This run uses the ASAP7 PDK with modified .lib files. The gates' delay, capacitance and power values were changed, so the results differ from those of the original ASAP7. The other PDK files (.lef, .gds, wire RC) are unchanged.

<file path="config.mk">
export PLATFORM = asap7
export DESIGN_NAME = bcd_seg7_scan
export DESIGN_NICKNAME = d
export VERILOG_FILES = /design/src/rtl/seg7_pkg.sv /design/src/rtl/bcd_to_seg7.sv /design/src/rtl/bcd_seg7_scan.sv
export SDC_FILE = /design/constraint.sdc
export NUM_CORES = 1
export LEC_CHECK = 0
export BUFFER_PORTS_ARGS = -buffer_cell BUFx2_ASAP7_75t_R
export CAP_MARGIN = 20
export CELL_PAD_IN_SITES_DETAIL_PLACEMENT = 2
export CELL_PAD_IN_SITES_GLOBAL_PLACEMENT = 2
export CORE_MARGIN = 1.2
export CORE_UTILIZATION = 37
export CORNER = TC
export CTS_BUF_LIST = BUFx8_ASAP7_75t_R
export DETAILED_ROUTE_END_ITERATION = 10
export GPL_ROUTABILITY_DRIVEN = 1
export PLACE_DENSITY = 0.9
export RECOVER_POWER = 25
export SLEW_MARGIN = 20
export SYNTH_ARGS = -nofsm -noshare
export SYNTH_HDL_FRONTEND = slang
export SYNTH_SLANG_ARGS = --single-unit
export TC_NLDM_LIB_FILES = /design/modified/asap7sc7p5t_AO_RVT_TT_nldm_211120.lib /design/modified/asap7sc7p5t_INVBUF_RVT_TT_nldm_220122.lib /design/modified/asap7sc7p5t_OA_RVT_TT_nldm_211120.lib /design/modified/asap7sc7p5t_SIMPLE_RVT_TT_nldm_211120.lib /design/modified/asap7sc7p5t_SEQ_RVT_TT_nldm_220123.lib
</file>
<file path="constraint.sdc">
# times in ps, capacitances in fF
create_clock -name clk -period 270 [get_ports clk]
set_clock_uncertainty 5 [all_clocks]
set_input_delay 27 -clock clk [delete_from_list [all_inputs] [get_ports clk]]
set_output_delay 27 -clock clk [all_outputs]
set_load 2 [all_outputs]
</file>
<file path="src/rtl/seg7_pkg.sv">
`default_nettype none
// ============================================================================
// Module      : seg7_pkg
// Description : Shared constants and types for the three-digit multiplexed
//               seven-segment scan driver. Segment patterns are active-low
//               and ordered {g,f,e,d,c,b,a}.
// Revision    : 1.0 - initial release
// ============================================================================
package seg7_pkg;

    // Number of scanned digits (hundreds, tens, ones)
    localparam int C_DIGITS = 3;

    // Active-low segment patterns, bit order {g,f,e,d,c,b,a}
    localparam logic [6:0] C_SEG_0    = 7'b1000000;
    localparam logic [6:0] C_SEG_1    = 7'b1111001;
    localparam logic [6:0] C_SEG_2    = 7'b0100100;
    localparam logic [6:0] C_SEG_3    = 7'b0110000;
    localparam logic [6:0] C_SEG_4    = 7'b0011001;
    localparam logic [6:0] C_SEG_5    = 7'b0010010;
    localparam logic [6:0] C_SEG_6    = 7'b0000010;
    localparam logic [6:0] C_SEG_7    = 7'b1111000;
    localparam logic [6:0] C_SEG_8    = 7'b0000000;
    localparam logic [6:0] C_SEG_9    = 7'b0010000;
    localparam logic [6:0] C_SEG_DASH = 7'b0111111;

    // Everything dark
    localparam logic [6:0] C_SEG_OFF  = 7'h7F;
    localparam logic [2:0] C_AN_OFF   = 3'b111;

    // Scan state: digit lit, or all-off guard gap between digits
    typedef enum logic [0:0] {
        ST_ON    = 1'b0,
        ST_GUARD = 1'b1
    } scan_state_t;

    // One-cold anode enable for a digit index (2 = hundreds, 1 = tens, 0 = ones)
    function automatic logic [2:0] an_select(input logic [1:0] idx);
        logic [2:0] an_v;
        an_v = C_AN_OFF;
        case (idx)
            2'd2:    an_v = 3'b011;
            2'd1:    an_v = 3'b101;
            2'd0:    an_v = 3'b110;
            default: an_v = C_AN_OFF;
        endcase
        return an_v;
    endfunction

endpackage : seg7_pkg
`default_nettype wire

</file>
<file path="src/rtl/bcd_to_seg7.sv">
`default_nettype none
// ============================================================================
// Module      : bcd_to_seg7
// Description : Combinational BCD digit to active-low seven-segment pattern.
//               Codes 10..15 are not valid BCD and render as a dash so a
//               corrupted upstream value is visible rather than misleading.
// Revision    : 1.0 - initial release
// ============================================================================
module bcd_to_seg7
    import seg7_pkg::*;
(
    input  logic [3:0] i_bcd,
    output logic [6:0] o_seg
);

    // Pattern lookup, dash for any non-decimal code
    always_comb begin
        o_seg = C_SEG_DASH;
        case (i_bcd)
            4'd0:    o_seg = C_SEG_0;
            4'd1:    o_seg = C_SEG_1;
            4'd2:    o_seg = C_SEG_2;
            4'd3:    o_seg = C_SEG_3;
            4'd4:    o_seg = C_SEG_4;
            4'd5:    o_seg = C_SEG_5;
            4'd6:    o_seg = C_SEG_6;
            4'd7:    o_seg = C_SEG_7;
            4'd8:    o_seg = C_SEG_8;
            4'd9:    o_seg = C_SEG_9;
            default: o_seg = C_SEG_DASH;
        endcase
    end

endmodule : bcd_to_seg7
`default_nettype wire

</file>
<file path="src/rtl/bcd_seg7_scan.sv">
`default_nettype none
// ============================================================================
// Module      : bcd_seg7_scan
// Description : Three-digit multiplexed seven-segment driver. A BCD triple is
//               taken over a valid/ready handshake into a pending buffer and
//               promoted to the display register only at the frame boundary
//               (last guard cycle of the ones digit), so a frame never mixes
//               digits of two different numbers. Each digit is lit for
//               ON_CYCLES, followed by GUARD_CYCLES of all-off to suppress
//               ghosting. seg/an/frame_done are registered, one cycle behind
//               the scan state.
//               Optional macro LEADING_ZERO_BLANK_EN: blank a leading zero in
//               the hundreds slot, and in the tens slot when hundreds is also
//               zero. Slot timing is unaffected.
// Revision    : 1.0 - initial release
// ============================================================================
module bcd_seg7_scan
    import seg7_pkg::*;
#(
    parameter int ON_CYCLES    = 50000,   // >= 1
    parameter int GUARD_CYCLES = 2        // >= 1
)(
    input  logic       clk,
    input  logic       reset,
    input  logic       in_valid,
    output logic       in_ready,
    input  logic [3:0] hundreds,
    input  logic [3:0] tens,
    input  logic [3:0] ones,
    output logic [6:0] seg,
    output logic [2:0] an,
    output logic       frame_done
);

    // Slot counter only needs to reach the longer of the two slot lengths
    localparam int MAX_CYCLES = (ON_CYCLES > GUARD_CYCLES) ? ON_CYCLES : GUARD_CYCLES;
    localparam int CNT_W      = ($clog2(MAX_CYCLES) < 1) ? 1 : $clog2(MAX_CYCLES);

    localparam logic [CNT_W-1:0] C_ON_LAST    = CNT_W'(ON_CYCLES - 1);
    localparam logic [CNT_W-1:0] C_GUARD_LAST = CNT_W'(GUARD_CYCLES - 1);
    localparam logic [1:0]       C_FIRST_DIG  = 2'(C_DIGITS - 1);

    // ------------------------------------------------------------------
    // State
    // ------------------------------------------------------------------
    logic [11:0]      r_pend;
    logic             r_pend_full;
    logic [11:0]      r_disp;
    logic [1:0]       r_digit;
    logic [CNT_W-1:0] r_cnt;
    scan_state_t      r_state;

    logic             w_accept;
    logic             w_on_end;
    logic             w_guard_end;
    logic             w_frame_end;
    logic [3:0]       w_sel_bcd;
    logic [6:0]       w_sel_seg;
    logic             w_blank;

    // ------------------------------------------------------------------
    // Handshake and slot-end decodes
    // ------------------------------------------------------------------
    assign in_ready    = !r_pend_full;
    assign w_accept    = in_valid && !r_pend_full;
    assign w_on_end    = (r_state == ST_ON)    && (r_cnt == C_ON_LAST);
    assign w_guard_end = (r_state == ST_GUARD) && (r_cnt == C_GUARD_LAST);
    assign w_frame_end = w_guard_end && (r_digit == 2'd0);

    // Select the BCD nibble of the digit currently being scanned
    always_comb begin
        w_sel_bcd = r_disp[3:0];
        case (r_digit)
            2'd2:    w_sel_bcd = r_disp[11:8];
            2'd1:    w_sel_bcd = r_disp[7:4];
            default: w_sel_bcd = r_disp[3:0];
        endcase
    end

    bcd_to_seg7 u_dec (
        .i_bcd (w_sel_bcd),
        .o_seg (w_sel_seg)
    );

`ifdef LEADING_ZERO_BLANK_EN
    logic w_h_zero;
    logic w_t_zero;
    assign w_h_zero = (r_disp[11:8] == 4'd0);
    assign w_t_zero = (r_disp[7:4]  == 4'd0);
    // Ones is never blanked so a value of zero still shows a single "0"
    assign w_blank  = ((r_digit == 2'd2) && w_h_zero) ||
                      ((r_digit == 2'd1) && w_h_zero && w_t_zero);
`else
    assign w_blank  = 1'b0;
`endif

    // Pending buffer: capture on accept, release at the frame boundary.
    // Accept and release never coincide because in_ready is low while full.
    always_ff @(posedge clk) begin
        if (reset) begin
            r_pend      <= '0;
            r_pend_full <= 1'b0;
        end else if (w_accept) begin
            r_pend      <= {hundreds, tens, ones};
            r_pend_full <= 1'b1;
        end else if (w_frame_end && r_pend_full) begin
            r_pend_full <= 1'b0;
        end
    end

    // Display register: only updated at the frame boundary so frames never tear
    always_ff @(posedge clk) begin
        if (reset) begin
            r_disp <= '0;
        end else if (w_frame_end && r_pend_full) begin
            r_disp <= r_pend;
        end
    end

    // Scan FSM with registered segment/anode/frame outputs
    always_ff @(posedge clk) begin
        if (reset) begin
            r_state    <= ST_ON;
            r_digit    <= C_FIRST_DIG;
            r_cnt      <= '0;
            seg        <= C_SEG_OFF;
            an         <= C_AN_OFF;
            frame_done <= 1'b0;
        end else begin
            // Outputs mirror the current state, landing one cycle later
            frame_done <= w_frame_end;
            if ((r_state == ST_ON) && !w_blank) begin
                seg <= w_sel_seg;
                an  <= an_select(r_digit);
            end else begin
                seg <= C_SEG_OFF;
                an  <= C_AN_OFF;
            end

            if (r_state == ST_ON) begin
                if (w_on_end) begin
                    r_state <= ST_GUARD;
                    r_cnt   <= '0;
                end else begin
                    r_cnt   <= r_cnt + CNT_W'(1);
                end
            end else begin
                if (w_guard_end) begin
                    r_state <= ST_ON;
                    r_cnt   <= '0;
                    r_digit <= (r_digit == 2'd0) ? C_FIRST_DIG : (r_digit - 2'd1);
                end else begin
                    r_cnt   <= r_cnt + CNT_W'(1);
                end
            end
        end
    end

endmodule : bcd_seg7_scan
`default_nettype wire

</file>
<file path="asap7_excerpts/config.mk">
# Some lines of asap7/config.mk
# A value set with ?= is a default, which the design's own settings replace.
export DONT_USE_CELLS          = *x1p*_ASAP7* *xp*_ASAP7*
export DONT_USE_CELLS          += SDF* ICG*
export MIN_ROUTING_LAYER       ?= M2
export MIN_CLK_ROUTING_LAYER   ?= M4
export MAX_ROUTING_LAYER       ?= M7
</file>
<file path="asap7_excerpts/tech.lef">
# Some lines of asap7/lef/asap7_tech_1x_201209.lef
LAYER M1
  TYPE ROUTING ;
  DIRECTION VERTICAL ;
  PITCH 0.036 ;
  WIDTH 0.018 ;
END M1
LAYER M2
  TYPE ROUTING ;
  DIRECTION HORIZONTAL ;
  WIDTH 0.018 ;
  PITCH 0.045 0.036 ;
END M2
LAYER M3
  TYPE ROUTING ;
  DIRECTION VERTICAL ;
  PITCH 0.036 ;
  WIDTH 0.018 ;
END M3
LAYER M4
  TYPE ROUTING ;
  DIRECTION HORIZONTAL ;
  PITCH 0.048 ;
  WIDTH 0.024 ;
END M4
LAYER M5
  TYPE ROUTING ;
  DIRECTION VERTICAL ;
  PITCH 0.048 ;
  WIDTH 0.024 ;
END M5
LAYER M6
  TYPE ROUTING ;
  DIRECTION HORIZONTAL ;
  PITCH 0.064 ;
  WIDTH 0.032 ;
END M6
LAYER M7
  TYPE ROUTING ;
  DIRECTION VERTICAL ;
  PITCH 0.064 ;
  WIDTH 0.032 ;
  TYPE ROUTING ;
  DIRECTION VERTICAL ;
END M7
# Some lines of asap7/lef/asap7sc7p5t_28_R_1x_220121a.lef
SITE asap7sc7p5t
  CLASS CORE ;
  SIZE 0.054 BY 0.270 ;
END asap7sc7p5t
</file>
<file path="asap7_excerpts/setRC.tcl">
# Some lines of asap7/setRC.tcl
# Resistance in kohm and capacitance in fF, per um of wire. Final timing uses extracted values instead.
set_layer_rc -layer M2 -resistance 4.62311E-02 -capacitance 1.84542E-01
set_layer_rc -layer M3 -resistance 3.63251E-02 -capacitance 1.53955E-01
set_layer_rc -layer M4 -resistance 2.03083E-02 -capacitance 1.89434E-01
set_layer_rc -layer M5 -resistance 1.93005E-02 -capacitance 1.71593E-01
set_layer_rc -layer M6 -resistance 1.18619E-02 -capacitance 1.76146E-01
set_layer_rc -layer M7 -resistance 1.25311E-02 -capacitance 1.47030E-01
set_wire_rc -signal -resistance 3.23151E-02 -capacitance 1.73323E-01
set_wire_rc -clock -resistance 5.13971E-02 -capacitance 1.44549E-01
</file>
<file path="asap7_excerpts/modified/cells.lib">
/* modified .lib: these are not the original PDK's values */
/* Excerpt of the modified library that the flow read. Cells: for some kinds of gate, the type with
   the most instances after synthesis (run 1). It also covers part of the worst setup path after
   synthesis (run 1). Delay tables are given for some arcs of that path, cut to the rows and columns
   near its slews and loads. Where several tables fit an arc's edges, the slowest sets its delay;
   tables that set no delay on this path are left out. The other tables are samples, cut to their
   first index points. All files have the units and conditions of the first. Everything else is left
   out. */
/* /design/modified/asap7sc7p5t_AO_RVT_TT_nldm_211120.lib (modified) */
library (asap7sc7p5t_AO_RVT_TT_nldm_211120) {
  delay_model : table_lookup;
  capacitive_load_unit (1,ff);
  leakage_power_unit : "1pW";
  time_unit : "1ps";
  voltage_unit : "1V";
  input_threshold_pct_fall : 50;
  input_threshold_pct_rise : 50;
  nom_voltage : 0.7;
  output_threshold_pct_fall : 50;
  output_threshold_pct_rise : 50;
  slew_lower_threshold_pct_fall : 10;
  slew_lower_threshold_pct_rise : 10;
  slew_upper_threshold_pct_fall : 90;
  slew_upper_threshold_pct_rise : 90;
  lu_table_template (delay_template_7x7_x1) {
    variable_1 : input_net_transition;
    variable_2 : total_output_net_capacitance;
  }
  cell (AO21x1_ASAP7_75t_R) {
    area : 0.08748;
    leakage_power () {
      value : 150.453;
    }
    pin (Y) {
      direction : output;
      function : "(A1 * A2) + (B)";
      timing () {
        related_pin : "A1";
        timing_sense : positive_unate;
        timing_type : combinational;
        cell_rise (delay_template_7x7_x1) {
          index_1 ("5, 10");
          index_2 ("0.72, 1.44, 2.88");
          values ( \
            "19.0162, 22.7486, 29.5307", \
            "20.2798, 24.0104, 30.7863" \
          );
        }
      }
    }
    pin (A1) {
      direction : input;
      capacitance : 0.44482;
      rise_capacitance : 0.44482;
      fall_capacitance : 0.437983;
    }
    pin (A2) {
      direction : input;
      capacitance : 0.456016;
      rise_capacitance : 0.456016;
      fall_capacitance : 0.455688;
    }
    pin (B) {
      direction : input;
      capacitance : 0.45659;
      rise_capacitance : 0.451608;
      fall_capacitance : 0.45659;
    }
  }
}
/* /design/modified/asap7sc7p5t_INVBUF_RVT_TT_nldm_220122.lib (modified) */
library (asap7sc7p5t_INVBUF_RVT_TT_nldm_211120) {
  lu_table_template (delay_template_7x7_x1) {
    variable_1 : input_net_transition;
    variable_2 : total_output_net_capacitance;
  }
  cell (BUFx2_ASAP7_75t_R) {
    area : 0.0729;
    leakage_power () {
      value : 197.818;
    }
    pin (Y) {
      direction : output;
      function : "A";
      timing () {
        related_pin : "A";
        timing_sense : positive_unate;
        timing_type : combinational;
        cell_rise (delay_template_7x7_x1) {
          index_1 ("5, 10");
          index_2 ("1.44, 2.88, 5.76");
          values ( \
            "14.5682, 17.4205, 22.5603", \
            "16.0975, 18.8898, 24.1238" \
          );
        }
      }
    }
    pin (A) {
      direction : input;
      capacitance : 0.379338;
      rise_capacitance : 0.379338;
      fall_capacitance : 0.379303;
    }
  }
  cell (INVx1_ASAP7_75t_R) {
    area : 0.04374;
    leakage_power () {
      value : 111.526;
    }
    pin (Y) {
      direction : output;
      function : "!A";
      timing () {
        related_pin : "A";
        timing_sense : negative_unate;
        timing_type : combinational;
        cell_rise (delay_template_7x7_x1) {
          index_1 ("5, 10");
          index_2 ("0.72, 1.44");
          values ( \
            "6.49272, 9.25077", \
            "8.1774, 10.9189" \
          );
        }
      }
    }
    pin (A) {
      direction : input;
      capacitance : 0.663323;
      rise_capacitance : 0.663323;
      fall_capacitance : 0.663022;
    }
  }
}
/* /design/modified/asap7sc7p5t_OA_RVT_TT_nldm_211120.lib (modified) */
library (asap7sc7p5t_OA_RVT_TT_nldm_211120) {
  lu_table_template (delay_template_7x7_x1) {
    variable_1 : input_net_transition;
    variable_2 : total_output_net_capacitance;
  }
  power_lut_template (power_template_7x7_x1) {
    variable_1 : input_transition_time;
    variable_2 : total_output_net_capacitance;
  }
  cell (OA211x2_ASAP7_75t_R) {
    area : 0.11664;
    leakage_power () {
      value : 277.281;
    }
    pin (Y) {
      direction : output;
      function : "(A1 * B * C) + (A2 * B * C)";
      timing () {
        related_pin : "A1";
        timing_sense : positive_unate;
        timing_type : combinational;
        cell_rise (delay_template_7x7_x1) {
          index_1 ("5, 10");
          index_2 ("1.44, 2.88, 5.76");
          values ( \
            "22.1418, 25.6656, 31.5489", \
            "23.3277, 26.8559, 32.7322" \
          );
        }
      }
      internal_power () {
        related_pin : "C";
        when : "(!A1 * A2 * B)";
        rise_power (power_template_7x7_x1) {
          index_1 ("5, 10, 20");
          index_2 ("1.44, 2.88");
          values ( \
            "0.237186, 0.244977", \
            "0.234702, 0.242668", \
            "0.232933, 0.240288" \
          );
        }
      }
    }
    pin (A1) {
      direction : input;
      capacitance : 0.483211;
      rise_capacitance : 0.478292;
      fall_capacitance : 0.483211;
    }
    pin (A2) {
      direction : input;
      capacitance : 0.511739;
      rise_capacitance : 0.511484;
      fall_capacitance : 0.511739;
    }
    pin (B) {
      direction : input;
      capacitance : 0.389874;
      rise_capacitance : 0.389874;
      fall_capacitance : 0.383674;
    }
    pin (C) {
      direction : input;
      capacitance : 0.400409;
      rise_capacitance : 0.400409;
      fall_capacitance : 0.391897;
    }
  }
}
/* /design/modified/asap7sc7p5t_SIMPLE_RVT_TT_nldm_211120.lib (modified) */
library (asap7sc7p5t_SIMPLE_RVT_TT_nldm_211120) {
  lu_table_template (delay_template_7x7_x1) {
    variable_1 : input_net_transition;
    variable_2 : total_output_net_capacitance;
  }
  power_lut_template (power_template_7x7_x1) {
    variable_1 : input_transition_time;
    variable_2 : total_output_net_capacitance;
  }
  cell (AND2x2_ASAP7_75t_R) {
    area : 0.08748;
    leakage_power () {
      value : 353.495;
    }
    pin (Y) {
      direction : output;
      function : "(A * B)";
    }
    pin (A) {
      direction : input;
      capacitance : 0.391494;
      rise_capacitance : 0.391494;
      fall_capacitance : 0.380783;
    }
    pin (B) {
      direction : input;
      capacitance : 0.426321;
      rise_capacitance : 0.42608;
      fall_capacitance : 0.426321;
    }
  }
  cell (AND2x4_ASAP7_75t_R) {
    area : 0.1458;
    pin (Y) {
      direction : output;
      function : "(A * B)";
      timing () {
        related_pin : "B";
        timing_sense : positive_unate;
        timing_type : combinational;
        cell_rise (delay_template_7x7_x1) {
          index_1 ("10, 20");
          index_2 ("2.88, 5.76");
          values ( \
            "15.7395, 18.5321", \
            "18.2341, 21.0196" \
          );
        }
      }
    }
    pin (A) {
      direction : input;
      capacitance : 0.828484;
      rise_capacitance : 0.828484;
      fall_capacitance : 0.810113;
    }
    pin (B) {
      direction : input;
      capacitance : 0.798998;
      rise_capacitance : 0.798215;
      fall_capacitance : 0.798998;
    }
  }
  cell (NAND2x1_ASAP7_75t_R) {
    area : 0.08748;
    leakage_power () {
      value : 170.61;
    }
    pin (Y) {
      direction : output;
      function : "(!A) + (!B)";
      timing () {
        related_pin : "A";
        timing_sense : negative_unate;
        timing_type : combinational;
        cell_rise (delay_template_7x7_x1) {
          index_1 ("5, 10, 20");
          index_2 ("0.72, 1.44");
          values ( \
            "9.96202, 12.8076", \
            "11.6088, 14.5478", \
            "15.1207, 18.0043" \
          );
        }
      }
      internal_power () {
        related_pin : "B";
        rise_power (power_template_7x7_x1) {
          index_1 ("5, 10");
          index_2 ("0.72, 1.44");
          values ( \
            "0.209407, 0.217737", \
            "0.201168, 0.207695" \
          );
        }
      }
    }
    pin (A) {
      direction : input;
      capacitance : 0.841656;
      rise_capacitance : 0.841656;
      fall_capacitance : 0.810875;
    }
    pin (B) {
      direction : input;
      capacitance : 0.841781;
      rise_capacitance : 0.840517;
      fall_capacitance : 0.841781;
    }
  }
  cell (NOR2x1_ASAP7_75t_R) {
    area : 0.08748;
    leakage_power () {
      value : 166.587;
    }
    pin (Y) {
      direction : output;
      function : "(!A * !B)";
      timing () {
        related_pin : "A";
        timing_sense : negative_unate;
        timing_type : combinational;
        cell_rise (delay_template_7x7_x1) {
          index_1 ("5, 10, 20");
          index_2 ("0.72, 1.44");
          values ( \
            "7.59685, 9.89336", \
            "8.8276, 11.1422", \
            "10.7817, 13.3573" \
          );
        }
      }
    }
    pin (A) {
      direction : input;
      capacitance : 0.710966;
      rise_capacitance : 0.684258;
      fall_capacitance : 0.710966;
    }
    pin (B) {
      direction : input;
      capacitance : 0.722198;
      rise_capacitance : 0.722198;
      fall_capacitance : 0.720444;
    }
  }
  cell (OR3x1_ASAP7_75t_R) {
    area : 0.08748;
    leakage_power () {
      value : 151.143;
    }
    pin (Y) {
      direction : output;
      function : "(A) + (B) + (C)";
    }
    pin (A) {
      direction : input;
      capacitance : 0.437717;
      rise_capacitance : 0.437717;
      fall_capacitance : 0.436165;
    }
    pin (B) {
      direction : input;
      capacitance : 0.409266;
      rise_capacitance : 0.40089;
      fall_capacitance : 0.409266;
    }
    pin (C) {
      direction : input;
      capacitance : 0.409478;
      rise_capacitance : 0.40032;
      fall_capacitance : 0.409478;
    }
  }
  cell (OR4x1_ASAP7_75t_R) {
    area : 0.10206;
    pin (Y) {
      direction : output;
      function : "(A) + (B) + (C) + (D)";
      timing () {
        related_pin : "B";
        timing_sense : positive_unate;
        timing_type : combinational;
        cell_fall (delay_template_7x7_x1) {
          index_1 ("20, 40");
          index_2 ("1.44, 2.88, 5.76");
          values ( \
            "32.8673, 38.0769, 46.8027", \
            "36.5226, 41.7641, 50.4802" \
          );
        }
      }
    }
    pin (A) {
      direction : input;
      capacitance : 0.441169;
      rise_capacitance : 0.441169;
      fall_capacitance : 0.438449;
    }
    pin (B) {
      direction : input;
      capacitance : 0.408373;
      rise_capacitance : 0.400395;
      fall_capacitance : 0.408373;
    }
    pin (C) {
      direction : input;
      capacitance : 0.405355;
      rise_capacitance : 0.397401;
      fall_capacitance : 0.405355;
    }
    pin (D) {
      direction : input;
      capacitance : 0.419752;
      rise_capacitance : 0.410546;
      fall_capacitance : 0.419752;
    }
  }
  cell (XOR2x2_ASAP7_75t_R) {
    area : 0.16038;
    leakage_power () {
      value : 413.98;
    }
    pin (Y) {
      direction : output;
      function : "(A * !B) + (!A * B)";
      timing () {
        related_pin : "B";
        timing_sense : negative_unate;
        timing_type : combinational;
        when : "A";
        cell_rise (delay_template_7x7_x1) {
          index_1 ("10, 20");
          index_2 ("1.44, 2.88");
          values ( \
            "40.4444, 44.9173", \
            "44.5325, 49.0048" \
          );
        }
      }
    }
    pin (A) {
      direction : input;
      capacitance : 0.948462;
      rise_capacitance : 0.864321;
      fall_capacitance : 0.948462;
    }
    pin (B) {
      direction : input;
      capacitance : 1.00119;
      rise_capacitance : 1.00119;
      fall_capacitance : 0.993267;
    }
  }
}
/* /design/modified/asap7sc7p5t_SEQ_RVT_TT_nldm_220123.lib (modified) */
library (asap7sc7p5t_SEQ_RVT_TT_nldm_220123) {
  lu_table_template (delay_template_7x7) {
    variable_1 : input_net_transition;
    variable_2 : total_output_net_capacitance;
  }
  power_lut_template (passive_power_template_7x1) {
    variable_1 : input_transition_time;
  }
  cell (DFFHQNx1_ASAP7_75t_R) {
    area : 0.2916;
    leakage_power () {
      value : 340.011;
    }
    pin (QN) {
      direction : output;
      function : "IQN";
      timing () {
        related_pin : "CLK";
        timing_sense : non_unate;
        timing_type : rising_edge;
        cell_fall (delay_template_7x7) {
          index_1 ("5, 10, 20");
          index_2 ("1.44, 2.88");
          values ( \
            "66.8304, 77.8073", \
            "69.1238, 80.1017", \
            "73.444, 84.4197" \
          );
        }
      }
    }
    pin (CLK) {
      direction : input;
      capacitance : 0.370294;
      rise_capacitance : 0.370084;
      fall_capacitance : 0.370294;
      internal_power () {
        when : "(!D * !QN)";
        fall_power (passive_power_template_7x1) {
          index_1 ("5, 10, 20");
          values ( \
            "0.935354, 0.92976, 0.920145" \
          );
        }
      }
    }
    pin (D) {
      direction : input;
      capacitance : 0.435881;
      rise_capacitance : 0.435881;
      fall_capacitance : 0.433451;
    }
    ff (IQN,IQNN) {
      clocked_on : "CLK";
      next_state : "!D";
    }
  }
}
</file>
# results with the modified .lib
Yosys cells after proc, flatten, opt, wreduce, memory -nomap -nowiden
Memories as Yosys holds them, arrays and structs flattened. A register that Yosys moved wholly into a read port is not among the register bits.
Index checks and enable logic that the tools add are counted.
{"block": "word_totals", "regBits": 48, "romBits": 112, "output_inout_bits": 12, "wordCells": 37, "memories": 1}
{"name": "(no name shown)", "depth": 16, "width": 7, "rd": 1, "rd_clocked_by_memory_dff": 1, "wr": 0, "line": "bcd_to_seg7.sv:19", "rtl": "case (i_bcd)"}
{"block": "op_classes", "add_sub_neg": 2, "eq_ne": 4, "mux": 11, "n_bitwise": 1, "n_reduce_logical": 10}
{"op": "16-bit two-way mux", "count": 3}
{"op": "16-bit by 1-bit adder with 16-bit output, second input constant", "count": 1}
{"op": "16-bit by 1-bit == test with 1-bit output, second input constant", "count": 1}
{"op": "16-bit == test, second input constant", "count": 1}
{"op": "3-bit case mux with 3 select lines", "count": 1}
{"op": "4-bit case mux with 2 select lines", "count": 1}
{"op": "1-bit logical AND", "count": 5}
{"op": "1-bit two-way mux", "count": 5}
{"op": "2-bit by 1-bit == test with 1-bit output, second input constant", "count": 1}
{"op": "2-bit == test, second input constant", "count": 1}
{"op": "2-bit zero test", "count": 1}
{"op": "2-bit two-way mux", "count": 1}
{"op": "2-bit AND reduction", "count": 1}
{"op": "2-bit nonzero test", "count": 1}
{"op": "2-bit OR reduction", "count": 1}
{"op": "2-bit by 1-bit subtractor with 2-bit output, second input constant", "count": 1}
{"op": "1-bit zero test", "count": 1}
{"op": "1-bit NOT", "count": 1}

Longest topological paths before layout
Gate-level depths: netlist (run 1).
{"block": "depth", "ltp_word": 6, "depth_mapped": 7, "depth_no_buf": 5}

Hierarchy
A second synthesis (run 1) with hierarchy kept.
{"block": "unflattened", "cells_unflattened": 323, "hier_area_um2": 39.891}
{"mod": "bcd_seg7_scan", "instances": 1, "cells_per_inst": 291, "area_each_um2": 36.917, "seq_area_each_um2": 16.038}
{"mod": "bcd_to_seg7", "instances": 1, "cells_per_inst": 32, "area_each_um2": 2.974, "seq_area_each_um2": 0.000}

Least setup slack after synthesis (run 1)
OpenSTA, ideal clock, no wires.
{"block": "synth_timing", "kind": "reg2reg", "from": "reg r_cnt[1]", "to": "reg r_cnt[15]", "setup_time_ps": 14.9, "t_arrival_ps": 258.6, "setup_slack_ps": -8.5, "path_stages_with_launch": 6, "n_path_buf": 0, "synth_period_minus_slack_ps": 278.5, "path_cell_list": "DFFHQNx1 OR4x1 OR4x1 OR5x1 XOR2x2 AND2x4"}
{"block": "synth_between", "elab_chain_cells": 4, "elab_cells_between_ends": 8, "cone_classes": "add/sub: 1; eq/ne: 2; mux: 3; reduce/logical: 2"}
{"item": "start: declaration", "line": "bcd_seg7_scan.sv:50", "rtl": "logic [CNT_W-1:0] r_cnt;"}
{"item": "start signal: assignment", "line": "bcd_seg7_scan.sv:145", "rtl": "r_cnt <= r_cnt + CNT_W'(1);"}
{"item": "start signal: assignment", "line": "bcd_seg7_scan.sv:153", "rtl": "r_cnt <= r_cnt + CNT_W'(1);"}
{"item": "branches (longest 3 deep; another with 16-bit by 1-bit adder with 16-bit output)"}
{"item": "16-bit two-way mux *", "line": "bcd_seg7_scan.sv:140", "rtl": "if (r_state == ST_ON) begin"}
Mark *: on every way between the ends.
A chain may end at the register's enable or synchronous reset.

Worst setup path in the final report (run 1)
{"block": "layout_timing", "from": "reg r_cnt[2]", "to": "reg r_cnt[15]"}
Same word-level chain as after synthesis.

Cells and area after synthesis (run 1), for the excerpt's cell types
{"cell_type": "DFFHQNx1", "count": 55, "total_area_um2": 16.038}
{"cell_type": "NAND2x1", "count": 40, "total_area_um2": 3.499}
{"cell_type": "INVx1", "count": 32, "total_area_um2": 1.400}
{"cell_type": "OA211x2", "count": 27, "total_area_um2": 3.149}
{"cell_type": "BUFx2", "count": 19, "total_area_um2": 1.385}
{"cell_type": "AND2x2", "count": 16, "total_area_um2": 1.400}
{"cell_type": "AO21x1", "count": 16, "total_area_um2": 1.400}
{"cell_type": "OR3x1", "count": 8, "total_area_um2": 0.700}
{"cell_type": "OR4x1", "count": 6, "total_area_um2": 0.612}
{"cell_type": "XOR2x2", "count": 5, "total_area_um2": 0.802}
{"cell_type": "NOR2x1", "count": 4, "total_area_um2": 0.350}
{"cell_type": "AND2x4", "count": 1, "total_area_um2": 0.146}
{"cell_type": "other types (15)", "count": 58, "total_area_um2": 7.305}
{"cell_type": "all cells", "count": 287, "total_area_um2": 38.185}

Worst setup path after synthesis (run 1), arc by arc
OpenSTA, ideal clock, no wires.
{"block": "synth_path_start", "kind": "reg2reg", "launch_clk_at_ps": 0.0}
{"cell_type": "DFFHQNx1", "arc": "CLK to QN", "edges": "rise to fall", "input_slew_ps": 0.0, "load_cap_fF": 2.85, "arc_delay_ps": 75.3}
{"cell_type": "OR4x1", "arc": "D to Y", "edges": "fall to fall", "input_slew_ps": 45.9, "load_cap_fF": 3.67, "arc_delay_ps": 45.3}
{"cell_type": "OR4x1", "arc": "B to Y", "edges": "fall to fall", "input_slew_ps": 26.9, "load_cap_fF": 3.16, "arc_delay_ps": 40.2}
{"cell_type": "OR5x1", "arc": "E to Y", "edges": "fall to fall", "input_slew_ps": 24.2, "load_cap_fF": 1.43, "arc_delay_ps": 42.3}
{"cell_type": "XOR2x2", "arc": "B to Y", "edges": "fall to rise", "input_slew_ps": 17.3, "load_cap_fF": 0.80, "arc_delay_ps": 41.4}
{"cell_type": "AND2x4", "arc": "B to Y", "edges": "rise to rise", "input_slew_ps": 12.5, "load_cap_fF": 0.44, "arc_delay_ps": 14.0}
{"block": "synth_capture", "t_arrival_ps": 258.6, "t_required_ps": 250.1, "setup_slack_ps": -8.5}

# results with the modified .lib
==> results of run 1 <==
## through the flow
stage	area (µm²)	std cells	worst slack, ps	hold slack (ps)	setup TNS (ps)
6_report	44.8	409	9.00	2.16	0
4_1_cts	43.9	397	9.25	0.828	0
2_1_floorplan	38.2	287	-4.57	26.3	-4.96
3_5_place_dp	42.8	389	9.49	47.7	0
5_1_grt	44.8	409	2.01	0.453	0
3_3_place_gp	42.8	389	15.7	47.4	0
## placed cells by master (no fill, tap or decap), types with 3 or more instances in the layout
cell and n:
BUFx2 40, INVx1 32, AO211x2 6, OR4x1 6
NAND2x1 40, AO22x1 3, OR3x1 8, AND2x2 16
OR5x1 3, OAI21x1 5, OA211x2 27, BUFx3 18
NOR2x1 4, DFFHQNx1 55, AOI211x1 6, XOR2x2 5
AND3x1 14, OR2x2 5, AO21x1 16, AND4x1 4
BUFx8 5
## registers in the layout, summed over array words and instances, names as in the netlist
name         flops
r_pend_full      1
r_digit          2
seg              7
r_cnt           16
an               3
r_disp          12
frame_done       1
r_pend          12
r_state          1
## area by class of cell
cell class | count | share of cell area, %
inverter | 34 | 3.39
clock inverter | 3 | 0.554
sequential | 55 | 35.8
tap | 74 | 4.82
timing repair buffer | 60 | 10.7
multi-input combinational | 178 | 42.8
clock buffer | 5 | 1.95
## cell families (layout without fill, tap and decap cells)
group,Yosys count,in the layout,synth area share (%)
flip-flops,55,55,42.0
AND/OR/NAND/NOR,106,106,25.9
buffers and inverters,54,102,7.83
AO/OA/AOI/OAI,67,67,22.2
XOR/XNOR,5,5,2.10
## what timing repair did
| action | in CTS | in global routing |
|---|---|---|
| setup buffers | 0 | 0 |
| hold buffers | 0 | 12 |
| endpoints found under the hold margin | 0 | 12 |
| endpoints found under the setup margin | 0 | 0 |
## final timing paths
check | end | startpoint
worst min register to register | r_cnt[10]$_SDFF_PP0_ | r_cnt[10]$_SDFF_PP0_
worst max register to register | r_cnt[15]$_SDFF_PP0_ | r_cnt[2]$_SDFF_PP0_
worst max-delay path | r_cnt[15]$_SDFF_PP0_ | r_cnt[2]$_SDFF_PP0_
worst min-delay path | r_pend[10]$_SDFFE_PP0P_ | hundreds[2]
## report_power, final
part / internal [µW] / switching [µW]
registers: 405 / 4.47
clock network: 104 / 72.4
logic: 25.7 / 14.7
total: 535 / 91.5
## routing by layer
layer / vias to the layer above / part of all wire [%] / GRT usage (%)
M7: - / 0 / 0
M6: 0 / 0 / 0
M5: 0 / 2.1 / 1.54
M4: 11 / 3.9 / 1.45
M3: 48 / 50 / 11.3
M2: 1325 / 43 / 12.2
M1: 1071 / - / -
==> results.sh, run 1 <==
export IMPL_status="finished clean"
export IMPL_syn_area_um2=38.2
export IMPL_reg2reg_depth=5
export IMPL_fp_dieH_um=12.6
export IMPL_synth_top_area_share_pct=42.0
export IMPL_cpPeakStageDelay_ps=78
export IMPL_drt_pass1_iterations=4
export IMPL_critPathLaunchType="flip-flop"
export IMPL_power_density_nw_per_um2=14000
export IMPL_grt_overflow=0
export IMPL_seq_area_frac_synth_pct=42.0
export IMPL_grt_pass1_vias=2477
export IMPL_hpwl_um=510
export IMPL_ir_worst_vdd_mv=4.68
export IMPL_area_growth_pct=17.3
export IMPL_start_util_pct=37.9
export IMPL_hold_depth=2
export IMPL_core_area_um2=101
export IMPL_hp_class="in -> reg"
export IMPL_core_rowCount=37
export IMPL_path_clk_slew_ps=16
export IMPL_crit_required_ps=293
export IMPL_clock_sinks=55
export IMPL_yosysTopAreaCell="DFFHQNx1"
export IMPL_multi_input_area_um2=19.2
export IMPL_syn_nets=302
export IMPL_setup_viol=0
export IMPL_insertion_delay_ps=41
export IMPL_ff_latch_area_um2=16.0
export IMPL_layout_drive_gt1_share_pct=39.4
export IMPL_ys_ff_latch=55
export IMPL_globalplace_congestion=0.535
export IMPL_cp_cell_sequence="OR4x1, OR4x1, OR5x1, XOR2x2, AND2x4"
export IMPL_h_tree_depth=2
export IMPL_ant_nets=0
export IMPL_crit_arrival_ps=284
export IMPL_die_area_um2=158
export IMPL_hold_violations=0
export IMPL_total_power_uw=626
export IMPL_numCtsBuffers=5
export IMPL_finalNetCount=349
export IMPL_vias=2455
export IMPL_path_class="reg -> reg"
export IMPL_insertedDiodeCount=0
export IMPL_cts_tree="done"
export IMPL_period_needed_ps=261
export IMPL_drt_m2_wl_um=313
export IMPL_drv_cap=0
export IMPL_synthTopCellsByCount="DFFHQNx1 (55), NAND2x1 (40), INVx1 (32), OA211x2 (27), BUFx2 (19)"
export IMPL_io_pins=27
export IMPL_routed_via_density=6.00
export IMPL_max_freq_mhz=3830
export IMPL_clockBufferDepth=2
export IMPL_fillers=619
export IMPL_syn_inst=287
export IMPL_post_route_util_pct=44.4
export IMPL_wire_per_inst_um=1.77
export IMPL_grt_setup_unrepaired="false"
export IMPL_rrSetupSlack_ps=9
export IMPL_crit_family="simple AND/OR/NAND/NOR gates"
export IMPL_synth_area_leaders="DFFHQNx1 (42%), NAND2x1 (9.2%), OA211x2 (8.2%)"
export IMPL_synthDistinctLibCells=27
export IMPL_crit_top_cell="OR4x1"
export IMPL_die_width_um=12.6
export IMPL_grtUsageTotal_pct=5.47
export IMPL_synth_warnings=1
export IMPL_grt_pass1_wl_um=1170
export IMPL_routed_wl_m3_um=364
export IMPL_worst_slew_pin_slew_ps=67.0
export IMPL_drc=0
export IMPL_crit_cells=5
export IMPL_clockRootBuffer="BUFx8"
export IMPL_slew_headroom_pct=79.1
export IMPL_path_buf_inv=0
export IMPL_critPathCaptureType="flip-flop"
export IMPL_crit_slowest_cell="DFFHQNx1"
export IMPL_synth_avg_cell_area_um2=0.133
export IMPL_postCtsResizedCells=0
export IMPL_port_buffers=26
export IMPL_dr_wl_m4_um=28
export IMPL_drv_slew=0
export IMPL_period_share_pct=96.7
export IMPL_synth_ff_type="DFFHQNx1"
export IMPL_synth_most_common_cell="DFFHQNx1"
export IMPL_async_reset_ff_share_pct=0
export IMPL_grt_max_degree=38
export IMPL_critPathMaxFanout=4
export IMPL_drt_wl_total_um=722
export IMPL_drt_first_iter_violations=39
export IMPL_leakagePower_uw=0.0718
No activity file was read; power rests on OpenSTA's default activity.
==> run 2: changes to the inputs <==
--- a/config.mk
+++ b/config.mk
@@ -17,6 +17,7 @@
 export GPL_ROUTABILITY_DRIVEN = 1
 export PLACE_DENSITY = 0.9
 export RECOVER_POWER = 25
+export REMOVE_ABC_BUFFERS = 1
 export SLEW_MARGIN = 20
 export SYNTH_ARGS = -nofsm -noshare
 export SYNTH_HDL_FRONTEND = slang
# results with the modified .lib
==> run 2 against run 1 <==
  * Hold slack lost 0.67 ps
  * Routed wire length shrank 2.2%
  * Non-clock buffer count grew 4
  * Combinational power grew 4%
  * Flip-flop and latch count is the same
  * Setup slack gained 1.3 ps
  * Final cell count grew 0.98%
  * Critical path type unchanged
  * Die area is the same
  * Sequential share of layout area shrank 0.31 points
==> results.sh, run 2 (synthesis results as in run 1) <==
export IMPL_critPathMaxFanout=4
export IMPL_internal_power_uw=537
export IMPL_routed_via_density=6.09
export IMPL_leakagePower_uw=0.0731
export IMPL_port_buffers=26
export IMPL_clockRootBuffer="BUFx8"
export IMPL_vias=2517
export IMPL_die_area_um2=158
export IMPL_fillers=616
export IMPL_grt_max_degree=38
export IMPL_crit_arrival_ps=285
export IMPL_critPathCaptureType="flip-flop"
export IMPL_timing_rr_start="r_cnt[7]$_SDFF_PP0_"
export IMPL_worst_slew_pin_slew_ps=68.5
export IMPL_max_freq_mhz=3850
export IMPL_wire_per_inst_um=1.71
export IMPL_clockBufferDepth=2
export IMPL_reg2reg_depth=5
export IMPL_hpwl_um=504
export IMPL_area_growth_pct=18.3
export IMPL_placed_cell_area_um2=42.8
export IMPL_drt_first_iter_violations=79
export IMPL_finalNetCount=353
export IMPL_largest_register="r_cnt"
export IMPL_grtUsageTotal_pct=5.55
export IMPL_power_density_nw_per_um2=13900
export IMPL_die_width_um=12.6
export IMPL_combPwrFrac_pct=6.7
export IMPL_postCtsResizedCells=0
export IMPL_layout_drive_gt1_share_pct=40.1
export IMPL_status="finished clean"
export IMPL_critPathLaunchType="flip-flop"
export IMPL_period_share_pct=96.2
export IMPL_fin_ws_ps=10.3
export IMPL_io_pins=27
export IMPL_finalInstanceArea_um2=45.2
export IMPL_period_needed_ps=260
export IMPL_drt_pass1_iterations=4
export IMPL_core_rowCount=37
export IMPL_hold_depth=2
export IMPL_post_route_util_pct=44.8
export IMPL_grt_pass1_vias=2590
export IMPL_hp_start="in_valid"
export IMPL_cts_tree="done"
export IMPL_clock_power_share_pct=28.4
export IMPL_crit_required_ps=295
export IMPL_drt_wl_total_um=706
export IMPL_core_area_um2=101
export IMPL_hold_violations=0
export IMPL_drv_cap=0
export IMPL_seq_power_share_pct=65.0
export IMPL_layout_commonest_cell="DFFHQNx1"
export IMPL_ir_worst_vdd_mv=3.59
export IMPL_largest_registers="r_cnt x16, r_disp x12, r_pend x12"
export IMPL_insertion_delay_ps=42
export IMPL_switchingPower_uw=93.0
export IMPL_globalplace_congestion=0.547
export IMPL_path_clk_slew_ps=17
export IMPL_h_tree_depth=2
export IMPL_grt_overflow=0
export IMPL_r2r_end="r_cnt[15]$_SDFF_PP0_"
export IMPL_drv_slew=0
export IMPL_slew_headroom_pct=78.6
export IMPL_grt_pass1_wl_um=1190
export IMPL_path_class="reg -> reg"
export IMPL_insertedDiodeCount=0
export IMPL_drc=0
export IMPL_start_util_pct=37.9
export IMPL_setup_viol=0
export IMPL_grt_setup_unrepaired="false"
export IMPL_numCtsBuffers=5
export IMPL_whs_endpoint="r_pend_full$_SDFFE_PP0P_"
export IMPL_clock_sinks=55
export IMPL_layout_common_cells="DFFHQNx1 (55), NAND2x1 (40), BUFx2 (39)"
export IMPL_rrSetupSlack_ps=10
export IMPL_fp_dieH_um=12.6
export IMPL_sw_frac_of_total_pct=14.8
export IMPL_hp_class="in -> reg"
export IMPL_ant_nets=0
export IMPL_place_ws_ps=2.27
export IMPL_largest_reg_flops=16
==> run 2: changes by cell type in the layout (fill, tap and decap cells not counted) <==
cell,delta
INVx5,+1
BUFx2,-1
BUFx3,+5
INVx3,-1
==> run 2: worst max-delay path, stage by stage, from the launching register on <==
cell      delay [ps]
DFFHQNx1          70
OR4x1             39
OR4x1             35
OR5x1             42
XOR2x2            43
AND2x4            15
==> run 2: cell type report <==
cell class / instances / area, µm² / area share [%]
well taps: 74 / 2.16 / 4.78
flip-flops and latches: 55 / 16.0 / 35.5
multi-input cells: 178 / 19.2 / 42.4
clock inverters: 3 / 0.277 / 0.613
repair buffers: 64 / 5.15 / 11.4
inverters: 34 / 1.52 / 3.36
clock buffers: 5 / 0.875 / 1.94
==> run 2: how the worst max path moves through the flow <==
stage	end	cells past startpoint	from	slack, ps
3_3_place_gp	r_cnt[15]$_SDFF_PP0_	5	r_cnt[1]$_SDFF_PP0_	9
6_report	r_cnt[15]$_SDFF_PP0_	5	r_cnt[7]$_SDFF_PP0_	10
4_1_cts	r_cnt[15]$_SDFF_PP0_	5	r_cnt[6]$_SDFF_PP0_	4
2_1_floorplan	seg[0]$_SDFF_PP1_	5	r_digit[1]$_SDFFE_PP1P_	-38
5_1_grt	r_cnt[15]$_SDFF_PP0_	5	r_cnt[3]$_SDFF_PP0_	1
3_5_place_dp	r_cnt[15]$_SDFF_PP0_	5	r_cnt[1]$_SDFF_PP0_	2
==> run 2: timing repair <==
action,4_1_cts,5_1_grt
pin swaps,0,0
setup buffers,2,2
endpoints found under the setup margin,1,1
hold buffers,9,3
hold endpoints to repair,9,3
==> run 2: routing by layer <==
layer	up-vias	GRT usage, %	wire length (µm)
M3	51	11.7	353
M5	0	2.10	18
M2	1371	11.8	314
M7	-	0	0
M1	1079	-	-
M6	0	0	0
M4	16	1.30	19
==> run 2: power by group through the flow <==
stage / logic [µW] / registers (µW) / clock network [µW]
6_report: 41.9 / 409 / 179
3_3_place_gp: 35.0 / 422 / 0
5_1_grt: 44.3 / 409 / 188
4_1_cts: 40.9 / 410 / 181
2_1_floorplan: 23.0 / 422 / 0
3_5_place_dp: 35.6 / 422 / 0
==> run 2: metrics by stage <==
stage	total power, µW	hold slack (ps)	cells	setup TNS, ps
floorplan	445	26.3	267	-594
global placement	457	47.4	389	0
detailed placement	458	47.6	389	0
CTS	632	0.0464	408	0
global route	641	1.67	413	0
finish	630	1.49	413	0
